## config.mk

```make
export PLATFORM = asap7
export DESIGN_NAME = btn_select_ctrl_flat
export DESIGN_NICKNAME = d
export VERILOG_FILES = /design/src/rtl/btn_select_ctrl_if.sv /design/src/rtl/btn_select_ctrl.sv /design/src/flat_wrapper.sv
export SDC_FILE = /design/constraint.sdc
export NUM_CORES = 1
export LEC_CHECK = 0
export BUFFER_PORTS_ARGS = -buffer_cell BUFx3_ASAP7_75t_R
export CORE_ASPECT_RATIO = 0.75
export CORE_MARGIN = 1.5
export CORE_UTILIZATION = 58
export CORNER = BC
export CTS_CLUSTER_SIZE = 12
export DETAILED_ROUTE_END_ITERATION = 10
export PLACE_DENSITY = 0.79
export SYNTH_ARGS = -nofsm -noshare
export SYNTH_HDL_FRONTEND = slang
export SYNTH_SLANG_ARGS = --single-unit
```

## constraint.sdc

```tcl
# times in ps, capacitances in fF
create_clock -name clock -period 220 [get_ports clock]
set_clock_uncertainty 15 [all_clocks]
set_input_delay 44 -clock clock [delete_from_list [all_inputs] [get_ports clock]]
set_output_delay 44 -clock clock [all_outputs]
set_load 0.5 [all_outputs]
```

## src/rtl/btn_select_ctrl_if.sv

```systemverilog
// Button/selection bundle between board push-buttons and their consumers.
// master drives raw levels and the lock; slave returns conditioned levels, pulses and the selection.
`timescale 1ns/1ps
interface btn_select_ctrl_if #(
  parameter int NUM_BTNS  = 5,
  parameter int SEL_WIDTH = 32
);
  logic [NUM_BTNS-1:0]  btn_raw;
  logic                 sel_lock;
  logic [NUM_BTNS-1:0]  btn_level;
  logic [NUM_BTNS-1:0]  btn_press;
  logic [NUM_BTNS-1:0]  btn_release;
  logic [SEL_WIDTH-1:0] sel_value;
  logic                 sel_changed;

  modport master (
    output btn_raw,
    output sel_lock,
    input  btn_level,
    input  btn_press,
    input  btn_release,
    input  sel_value,
    input  sel_changed
  );

  modport slave (
    input  btn_raw,
    input  sel_lock,
    output btn_level,
    output btn_press,
    output btn_release,
    output sel_value,
    output sel_changed
  );
endinterface

```

## src/rtl/btn_select_ctrl.sv

```systemverilog
// Push-button conditioner (sync, debounce, press/release/repeat pulses) plus lockable selection register.
// Pulses appear DEBOUNCE_CYCLES+2 edges after a steady raw change; selection follows one edge later.
`timescale 1ns/1ps
module btn_select_ctrl #(
  parameter int                   NUM_BTNS        = 5,
  parameter int                   DEBOUNCE_CYCLES = 500000,
  parameter int                   REPEAT_CYCLES   = 0,
  parameter int                   SEL_WIDTH       = 32,
  parameter logic [SEL_WIDTH-1:0] SEL_BASE        = SEL_WIDTH'(1),
  parameter logic [SEL_WIDTH-1:0] SEL_RESET       = SEL_WIDTH'(0),
  parameter logic [NUM_BTNS-1:0]  SEL_MASK        = {NUM_BTNS{1'b1}}
) (
  input logic              clock,
  input logic              anti_reset,
  btn_select_ctrl_if.slave bus
);

  localparam int              DB_W    = (DEBOUNCE_CYCLES > 1) ? $clog2(DEBOUNCE_CYCLES) : 1;
  localparam int              RP_W    = (REPEAT_CYCLES > 1) ? $clog2(REPEAT_CYCLES) : 1;
  localparam logic [DB_W-1:0] DB_LAST = DB_W'(DEBOUNCE_CYCLES - 1);
  localparam logic [RP_W-1:0] RP_LAST = (REPEAT_CYCLES > 0) ? RP_W'(REPEAT_CYCLES - 1) : '0;
  localparam bit              RP_EN   = (REPEAT_CYCLES > 0);

  logic [NUM_BTNS-1:0]  sync_s1;
  logic [NUM_BTNS-1:0]  sync_s2;
  logic [NUM_BTNS-1:0]  level_vec;
  logic [NUM_BTNS-1:0]  press_vec;
  logic [NUM_BTNS-1:0]  release_vec;
  logic [SEL_WIDTH-1:0] sel_q;
  logic                 sel_changed_q;
  logic                 cand_vld;
  logic [SEL_WIDTH-1:0] cand_val;

  always_ff @(posedge clock or negedge anti_reset) begin
    if (!anti_reset) begin
      sync_s1 <= '0;
      sync_s2 <= '0;
    end else begin
      sync_s1 <= bus.btn_raw;
      sync_s2 <= sync_s1;
    end
  end

  for (genvar g = 0; g < NUM_BTNS; g++) begin : g_chan
    logic [DB_W-1:0] db_cnt;
    logic [RP_W-1:0] rp_cnt;
    logic            level_q;
    logic            press_q;
    logic            release_q;
    logic            differ;
    logic            accept;
    logic            rp_hit;

    assign differ = sync_s2[g] ^ level_q;
    assign accept = differ && (db_cnt == DB_LAST);
    assign rp_hit = RP_EN && (rp_cnt == RP_LAST);

    always_ff @(posedge clock or negedge anti_reset) begin
      if (!anti_reset) begin
        db_cnt    <= '0;
        rp_cnt    <= '0;
        level_q   <= 1'b0;
        press_q   <= 1'b0;
        release_q <= 1'b0;
      end else begin
        press_q   <= 1'b0;
        release_q <= 1'b0;

        if (!differ) begin
          db_cnt <= '0;
        end else if (accept) begin
          level_q   <= sync_s2[g];
          db_cnt    <= '0;
          press_q   <= sync_s2[g];
          release_q <= ~sync_s2[g];
        end else begin
          db_cnt <= db_cnt + 1'b1;
        end

        // While held, accept can only be a release, which must also kill the repeat phase.
        if (!level_q || accept) begin
          rp_cnt <= '0;
        end else if (rp_hit) begin
          rp_cnt  <= '0;
          press_q <= 1'b1;
        end else if (RP_EN) begin
          rp_cnt <= rp_cnt + 1'b1;
        end
      end
    end

    assign level_vec[g]   = level_q;
    assign press_vec[g]   = press_q;
    assign release_vec[g] = release_q;
  end

  // Descending scan so the lowest-index eligible press ends up as the candidate.
  always_comb begin
    cand_vld = 1'b0;
    cand_val = SEL_BASE;
    for (int i = NUM_BTNS - 1; i >= 0; i--) begin
      if (press_vec[i] && SEL_MASK[i]) begin
        cand_vld = 1'b1;
        cand_val = SEL_BASE + SEL_WIDTH'(i);
      end
    end
  end

  always_ff @(posedge clock or negedge anti_reset) begin
    if (!anti_reset) begin
      sel_q         <= SEL_RESET;
      sel_changed_q <= 1'b0;
    end else begin
      sel_changed_q <= 1'b0;
      if (cand_vld && !bus.sel_lock) begin
        sel_q         <= cand_val;
        sel_changed_q <= (cand_val != sel_q);
      end
    end
  end

  assign bus.btn_level   = level_vec;
  assign bus.btn_press   = press_vec;
  assign bus.btn_release = release_vec;
  assign bus.sel_value   = sel_q;
  assign bus.sel_changed = sel_changed_q;

endmodule

```

## src/flat_wrapper.sv

```systemverilog
// flat-port wrapper written by rule: the top's interface ports become plain ports
module btn_select_ctrl_flat 
#(
  parameter int                   NUM_BTNS        = 5,
  parameter int                   DEBOUNCE_CYCLES = 500000,
  parameter int                   REPEAT_CYCLES   = 0,
  parameter int                   SEL_WIDTH       = 32,
  parameter logic [SEL_WIDTH-1:0] SEL_BASE        = SEL_WIDTH'(1),
  parameter logic [SEL_WIDTH-1:0] SEL_RESET       = SEL_WIDTH'(0),
  parameter logic [NUM_BTNS-1:0]  SEL_MASK        = {NUM_BTNS{1'b1}}
)
  (clock, anti_reset, bus_btn_raw, bus_sel_lock, bus_btn_level, bus_btn_press, bus_btn_release, bus_sel_value, bus_sel_changed);
  btn_select_ctrl_if #(.NUM_BTNS(NUM_BTNS), .SEL_WIDTH(SEL_WIDTH)) bus_i ();
  input logic clock;
  input logic anti_reset;
  input wire logic [$bits(bus_i.btn_raw)-1:0] bus_btn_raw;
  input wire logic [$bits(bus_i.sel_lock)-1:0] bus_sel_lock;
  output wire logic [$bits(bus_i.btn_level)-1:0] bus_btn_level;
  output wire logic [$bits(bus_i.btn_press)-1:0] bus_btn_press;
  output wire logic [$bits(bus_i.btn_release)-1:0] bus_btn_release;
  output wire logic [$bits(bus_i.sel_value)-1:0] bus_sel_value;
  output wire logic [$bits(bus_i.sel_changed)-1:0] bus_sel_changed;
  assign bus_i.btn_raw = bus_btn_raw;
  assign bus_i.sel_lock = bus_sel_lock;
  assign bus_btn_level = bus_i.btn_level;
  assign bus_btn_press = bus_i.btn_press;
  assign bus_btn_release = bus_i.btn_release;
  assign bus_sel_value = bus_i.sel_value;
  assign bus_sel_changed = bus_i.sel_changed;
  btn_select_ctrl #(.NUM_BTNS(NUM_BTNS), .DEBOUNCE_CYCLES(DEBOUNCE_CYCLES), .REPEAT_CYCLES(REPEAT_CYCLES), .SEL_WIDTH(SEL_WIDTH), .SEL_BASE(SEL_BASE), .SEL_RESET(SEL_RESET), .SEL_MASK(SEL_MASK)) u_core (.clock(clock), .anti_reset(anti_reset), .bus(bus_i));
endmodule
```

==> run metrics, run 1 <==
largest net degree at the start of global routing 35; Initial Util 60.0%; Synth Instances 642; Max stage delay on crit path 50 ps; Filler cells 785; P per Cell Area between 10000 and 15000 mW/mm^2; Final min period 213 ps; Clk pin slew, worst setup/hold paths around 12 ps; total internal power 1.16 mW; clk sinks 124; Layout area overhead 18.6%; pins over their slew limit 0; Setup-failing EPs final 0; synth warn 1; CTS root buf BUFx4; Final Cycle Share a little over nine tenths; CTS Buf Count 17; Pre-Repair DR Iteration Count 4; global placer's final weighted congestion 0.557; Seq/Total Area, Yosys 49.0%; placed cell area 106 sq um; crit-path cells OR3x1, OR4x1, XOR2x2, AND2x2; Max Fclk 4690 MHz; Critical Path Fanout Max 6; DR WL/cell 1.79 um; global-route wire length before repair 2.86 mm; sequential group share of total power 31.8%; largest delay contributor family on the critical path simple AND/OR/NAND/NOR gates; max_slew headroom 61.9%; Clock Latency Late Sink 66 ps; via count 6517; switching part of the total 28.4%; CP arrival 244 ps; asr flop ratio synth 100%; Gate power share 7.6%; Psw 0.460 mW; Die X 17.8 um; Detail Placement HPWL roughly 1.2 mm; type of the worst setup path flop to flop; Yosys cell types 31; std cell rows 40; total track usage under 10%; RSZ-0062 raised after global routing no; final instance area 114 sq um; Setup crit start kind flop; status complete, no violations; # port buffers 26; Worst EP required ~250 ps; CP Capture Type flop; Clock Tree Buf Depth 2; Hold Path Class primary input to async pin; TritonCTS clock tree done; drt initial violations 173; Antenna Nets Post-Route 0; Buf/Inv on CP 0; setup TNS 0 ps; DRC violations left 0; Critical R2R Launch u_core.g_chan[3].db_cnt[6]; Avg Synthesized Cell Area 0.149 sq um; H-Tree Depth 4; Clk pwr share 60.6%; Leak 54.5 nW; Fin. Hold Viols 0; vias in the first global route 6183; top_reg_cell synth DFFASRHQNx1; maximum capacitance violations 0; Die Area 252 sq um; worst slew pin tran 122 ps; GRT overflow 0; Total Nets Final ~850; Core ar. between 150 and 200 sq um; Crit-path slowest cell DFFASRHQNx1; Critical Path Start u_core.g_chan[3].db_cnt[6]; diode count 0; Peak supply drop 6.42 mV; Yosys reg bits roughly 120; # IOs 56; Post-Syn Area 95.9 sq um; Die Height 14.1 um; WL final 1.68 mm; DR vias/cell 6.94; share of layout cells above drive strength 1 between 20% and 30%
## registers in the layout, indices dropped and copies added, names as in the netlist
signal / count
u_core.g_chan.db_cnt: 95
u_core.g_chan.level_q: 5
u_core.g_chan.press_q: 5
u_core.g_chan.release_q: 5
u_core.sync_s1: 5
u_core.sync_s2: 5
u_core.bus.sel_value: 3
u_core.bus.sel_changed: 1
## worst register-to-register path, stage delays in order, from the launching register on
cell and delay [ps]:
DFFASRHQNx1 50, OR3x1 37, OR4x1 47, XOR2x2 32
AND2x2 14
## cells in the mapped netlist (10+ instances only)
library cell  instances  share of area, %
OAI21x1              28               3.4
OR5x1                10               1.2
AO31x2               11               2.7
OR4x1                31               3.3
AND2x2               19               1.7
OR3x1                39               3.6
AND4x1               30               3.2
DFFASRHQNx1         124                49
INVx1                73               3.3
OA21x2               13               1.4
AND3x1               64               5.8
XOR2x2               16               2.7
NAND2x1              34               3.1
BUFx2                59               4.5
NOR2x1               16               1.5
OR2x2                17               1.6
## cells by family after synthesis
family                 synth area share (%)
AND/OR/NAND/NOR                        27.5
buffers and inverters                  8.15
flip-flops                             49.0
AO/OA/AOI/OAI                          11.0
XOR/XNOR                               4.18
other                                0.0913
## worst paths after layout
path                                                to  slack, ps  cells past startpoint
min reg2reg                          u_core.sync_s2[3]         16                      1
min                        u_core.g_chan[1].db_cnt[10]          4                      4
max reg2reg                u_core.g_chan[3].db_cnt[12]          7                      4
max in group asynchronous  u_core.g_chan[0].db_cnt[10]        130                      4
min in group clock                   u_core.sync_s1[1]          9                      5
max                        u_core.g_chan[3].db_cnt[12]          7                      4
## layout make-up
class	instances	area, sq um	share of cell area (%)
well taps	80	2.33	2.05
inverters	73	3.19	2.81
clock inverters	9	0.860	0.756
tie cells	153	6.69	5.88
repair buffers	96	8.14	7.15
flip-flops and latches	124	47.0	41.3
clock buffers	23	4.55	4.00
multi-input cells	381	41.0	36.0
## metrics by stage
stage | cells | util (%) | hold WS, ps | power [mW] | worst slack (ps)
after floorplan | 793 | - | 12.1 | 0.607 | 8.40
after global placement | 880 | 66.5 | 16.0 | 0.636 | 13.6
after detailed placement | 880 | 66.5 | 16.1 | 0.638 | 9.54
after CTS | 938 | 71.1 | 7.42 | 1.63 | 6.03
after global routing | 939 | 71.2 | 6.28 | 1.67 | 1.07
final | 939 | 71.2 | 4.44 | 1.62 | 6.62
## power groups by stage
stage | Clock, mW | Combinational, mW | Sequential, mW
after floorplan | 0 | 0.0737 | 0.533
after global placement | 0 | 0.109 | 0.527
after detailed placement | 0 | 0.110 | 0.527
after CTS | 0.989 | 0.121 | 0.516
after global routing | 1.02 | 0.131 | 0.516
final | 0.982 | 0.123 | 0.516
## cells in the final DEF, fill, tap and decap left out, drive strengths merged, types with 19 or more instances in the layout
cell type	n
AND2	19
TIEHI	124
AND3	64
DFFASRHQN	124
BUF	119
TIELO	29
OAI21	28
NAND2	34
INV	82
OR4	31
AND4	30
OR3	40
## routing by layer
layer  vias to the layer above  routed length, um  track usage, %
M1                        2441                  -               -
M2                        3638                638            19.8
M3                         399                844            16.9
M4                          39                172            3.11
M5                           0                 28            1.84
M6                           0                  0               0
M7                           -                  0               0
## what timing repair did
item | 4_1_cts | 5_1_grt
setup endpoints to repair | 0 | 1
hold endpoints to repair | 42 | 0
resized for setup | 0 | 0
hold buffers | 26 | 0
setup buffers | 0 | 1
Power figures use the tool's default switching activity.
==> inputs of run 2 (changes only) <==
--- a/config.mk
+++ b/config.mk
@@ -10,9 +10,11 @@
 export CORE_MARGIN = 1.5
 export CORE_UTILIZATION = 58
 export CORNER = BC
+export CTS_BUF_LIST = BUFx4_ASAP7_75t_R BUFx8_ASAP7_75t_R
 export CTS_CLUSTER_SIZE = 12
 export DETAILED_ROUTE_END_ITERATION = 10
 export PLACE_DENSITY = 0.79
+export SLEW_MARGIN = 20
 export SYNTH_ARGS = -nofsm -noshare
 export SYNTH_HDL_FRONTEND = slang
 export SYNTH_SLANG_ARGS = --single-unit
==> run 2 against run 1 <==
Against the previous run: critical path depth stayed put; register-to-register slack worse by 2 ps; worst hold slack lost 0.64 ps; largest cell class unchanged.
==> run metrics, run 2 (same netlist as run 1, synthesis figures left out) <==
status complete, no violations; Filler cells 795 (+1.3%); Worst EP required 258 ps (+7 ps); Max stage delay on crit path 54 ps (+4 ps); WL final 1.66 mm (-1.5%); DRC violations left 0 (unchanged); Total Nets Final 847 (-0.82%); CTS Buf Count 17 (unchanged); total track usage 8.33% (-0.14 points); via count 6482 (-0.54%); global-route wire length before repair 2.82 mm (-1.3%); hold_sp bus_btn_raw[3]; share of layout cells above drive strength 1 25.6% (-0.61 points); Die Height 14.1 um (unchanged); Clock Tree Buf Depth 2 (unchanged); Routed M3 length 821 um (-2.7%); Psw 0.441 mW (-4.2%); std cell rows 40 (unchanged); Leak 52.6 nW (-3.4%); most frequent cells in the layout DFFASRHQNx1, TIEHIx1, INVx1; worst slew pin tran 91.5 ps (-30.5 ps); # port buffers 26 (unchanged); switching part of the total 31.5% (+3.1 points); largest delay contributor family on the critical path simple AND/OR/NAND/NOR gates; vias in the first global route 6125 (-0.94%); Critical Path Start u_core.g_chan[2].db_cnt[3]; Setup-failing EPs final 0 (unchanged); largest net degree at the start of global routing 28 (-20%); Core ar. 160 sq um (unchanged); H-Tree Depth 4 (unchanged); clk sinks 124 (unchanged); diode count 0 (unchanged); Final Util 70.1% (-1.0 points); Largest Register u_core.g_chan.db_cnt; Clk pwr share 54.6% (-6.0 points); sequential group share of total power 36.8% (+5.0 points); max reg flops 95 (unchanged); type of the worst setup path flop to flop; DR WL/cell 1.78 um (-0.75%); maximum capacitance violations 0 (unchanged); non-filler instance count after layout 932 (-0.75%); Pre-Repair DR Iteration Count 4 (unchanged); Die X 17.8 um (unchanged); placed cell area 106 sq um (unchanged); GRT overflow 0 (unchanged); placed cell count 880 (unchanged); Antenna Nets Post-Route 0 (unchanged); Clock Latency Late Sink 60 ps (-6 ps); RSZ-0062 raised after global routing no; crit-path cells OR5x1, OR3x1, OR5x1, AND4x1; max_slew headroom 71.4% (+9.5 points); CP Capture Type flop; Die Area 252 sq um (unchanged); Hold Path Class primary input to flop; M2 wire length 639 um (+0.16%); uppermost layer routed M5; CP most frequent cell OR5x1; Final Cycle Share 97.9% (+0.93 points); final instance area 112 sq um (-1.5%); Max Fclk 4640 MHz (-0.95%); CTS root buf BUFx4; DR vias/cell 6.95 (+0.21%); TritonCTS clock tree done; Fin. Hold Viols 0 (unchanged); Setup crit start kind flop; total internal power 0.958 mW (-17%); CP arrival 253 ps (+9 ps); Layout area overhead 16.9%; Gate power share 8.6% (+1.0 points); setup TNS 0 ps (unchanged); pins over their slew limit 0 (unchanged); Detail Placement HPWL 1.24 mm (unchanged); Peak supply drop 5.55 mV (-14%); Clk pin slew, worst setup/hold paths 12 ps (about the same); Initial Util 60.0% (unchanged); Critical Path Fanout Max 9 (+3); Crit-path slowest cell OR5x1; Buf/Inv on CP 0 (unchanged); M4 WL 173 um (+0.58%); P per Cell Area 12500 mW/mm^2 (-12%); Final min period 215 ps (+2.04 ps); # IOs 56 (unchanged); global placer's final weighted congestion 0.557 (unchanged); drt initial violations 209 (+21%); Critical R2R Launch u_core.g_chan[2].db_cnt[3]
-- run 2: power by group through the flow --
stage	sequential (mW)	clock, mW	combinational, mW
finish	0.515	0.763	0.120
global route	0.516	0.802	0.129
CTS	0.516	0.772	0.118
detailed placement	0.527	0	0.110
global placement	0.527	0	0.109
floorplan	0.533	0	0.0737
-- run 2: cell type report --
cell class	instances	area [sq um]	area share, %
Sequential cell	124	47.0	41.9
Multi-Input combinational cell	381	41.0	36.5
Timing Repair Buffer	89	7.61	6.79
Tie cell	153	6.69	5.97
Inverter	73	3.19	2.85
Clock buffer	19	3.18	2.84
Tap cell	80	2.33	2.08
Clock inverter	13	1.09	0.976
-- run 2: path summary, 6_finish.rpt --
| kind | endpoint | slack, ps | depth (start not counted) |
|---|---|---|---|
| setup / recovery | u_core.g_chan[2].db_cnt[18] | 5 | 4 |
| hold / removal | u_core.sync_s1[3] | 4 | 4 |
| setup reg to reg | u_core.g_chan[2].db_cnt[18] | 5 | 4 |
| hold reg to reg | u_core.sync_s2[3] | 15 | 1 |
| max in group asynchronous | u_core.g_chan[1].db_cnt[17] | 126 | 4 |
| min in group asynchronous | u_core.g_chan[3].db_cnt[12] | 5 | 3 |
-- run 2: per-layer routing --
metal  global-route usage, %  up-vias
M1                         -     2427
M2                      19.6     3583
M3                      16.6      431
M4                      3.14       41
M5                      1.52        0
M6                         0        0
M7                         0        -
-- run 2: what timing repair did --
action	4_1_cts	5_1_grt
hold endpoints to repair	41	0
gates resized for setup	0	0
setup buffers	0	0
hold buffers	20	0
-- run 2: through the flow --
step           hold slack (ps)  total power [mW]  setup WS (ps)
2_1_floorplan             12.1             0.607           8.40
3_3_place_gp              16.0             0.636           13.6
3_5_place_dp              16.1             0.638           9.54
4_1_cts                   1.05              1.41           7.53
5_1_grt                  0.564              1.45           1.22
6_report                  3.79              1.40           4.58
-- run 2: worst reg2reg max path, delay by kind of cell (launching register included) --
family	cells	stage delay, ps
flip-flops	1	46
AND/OR/NAND/NOR	4	148
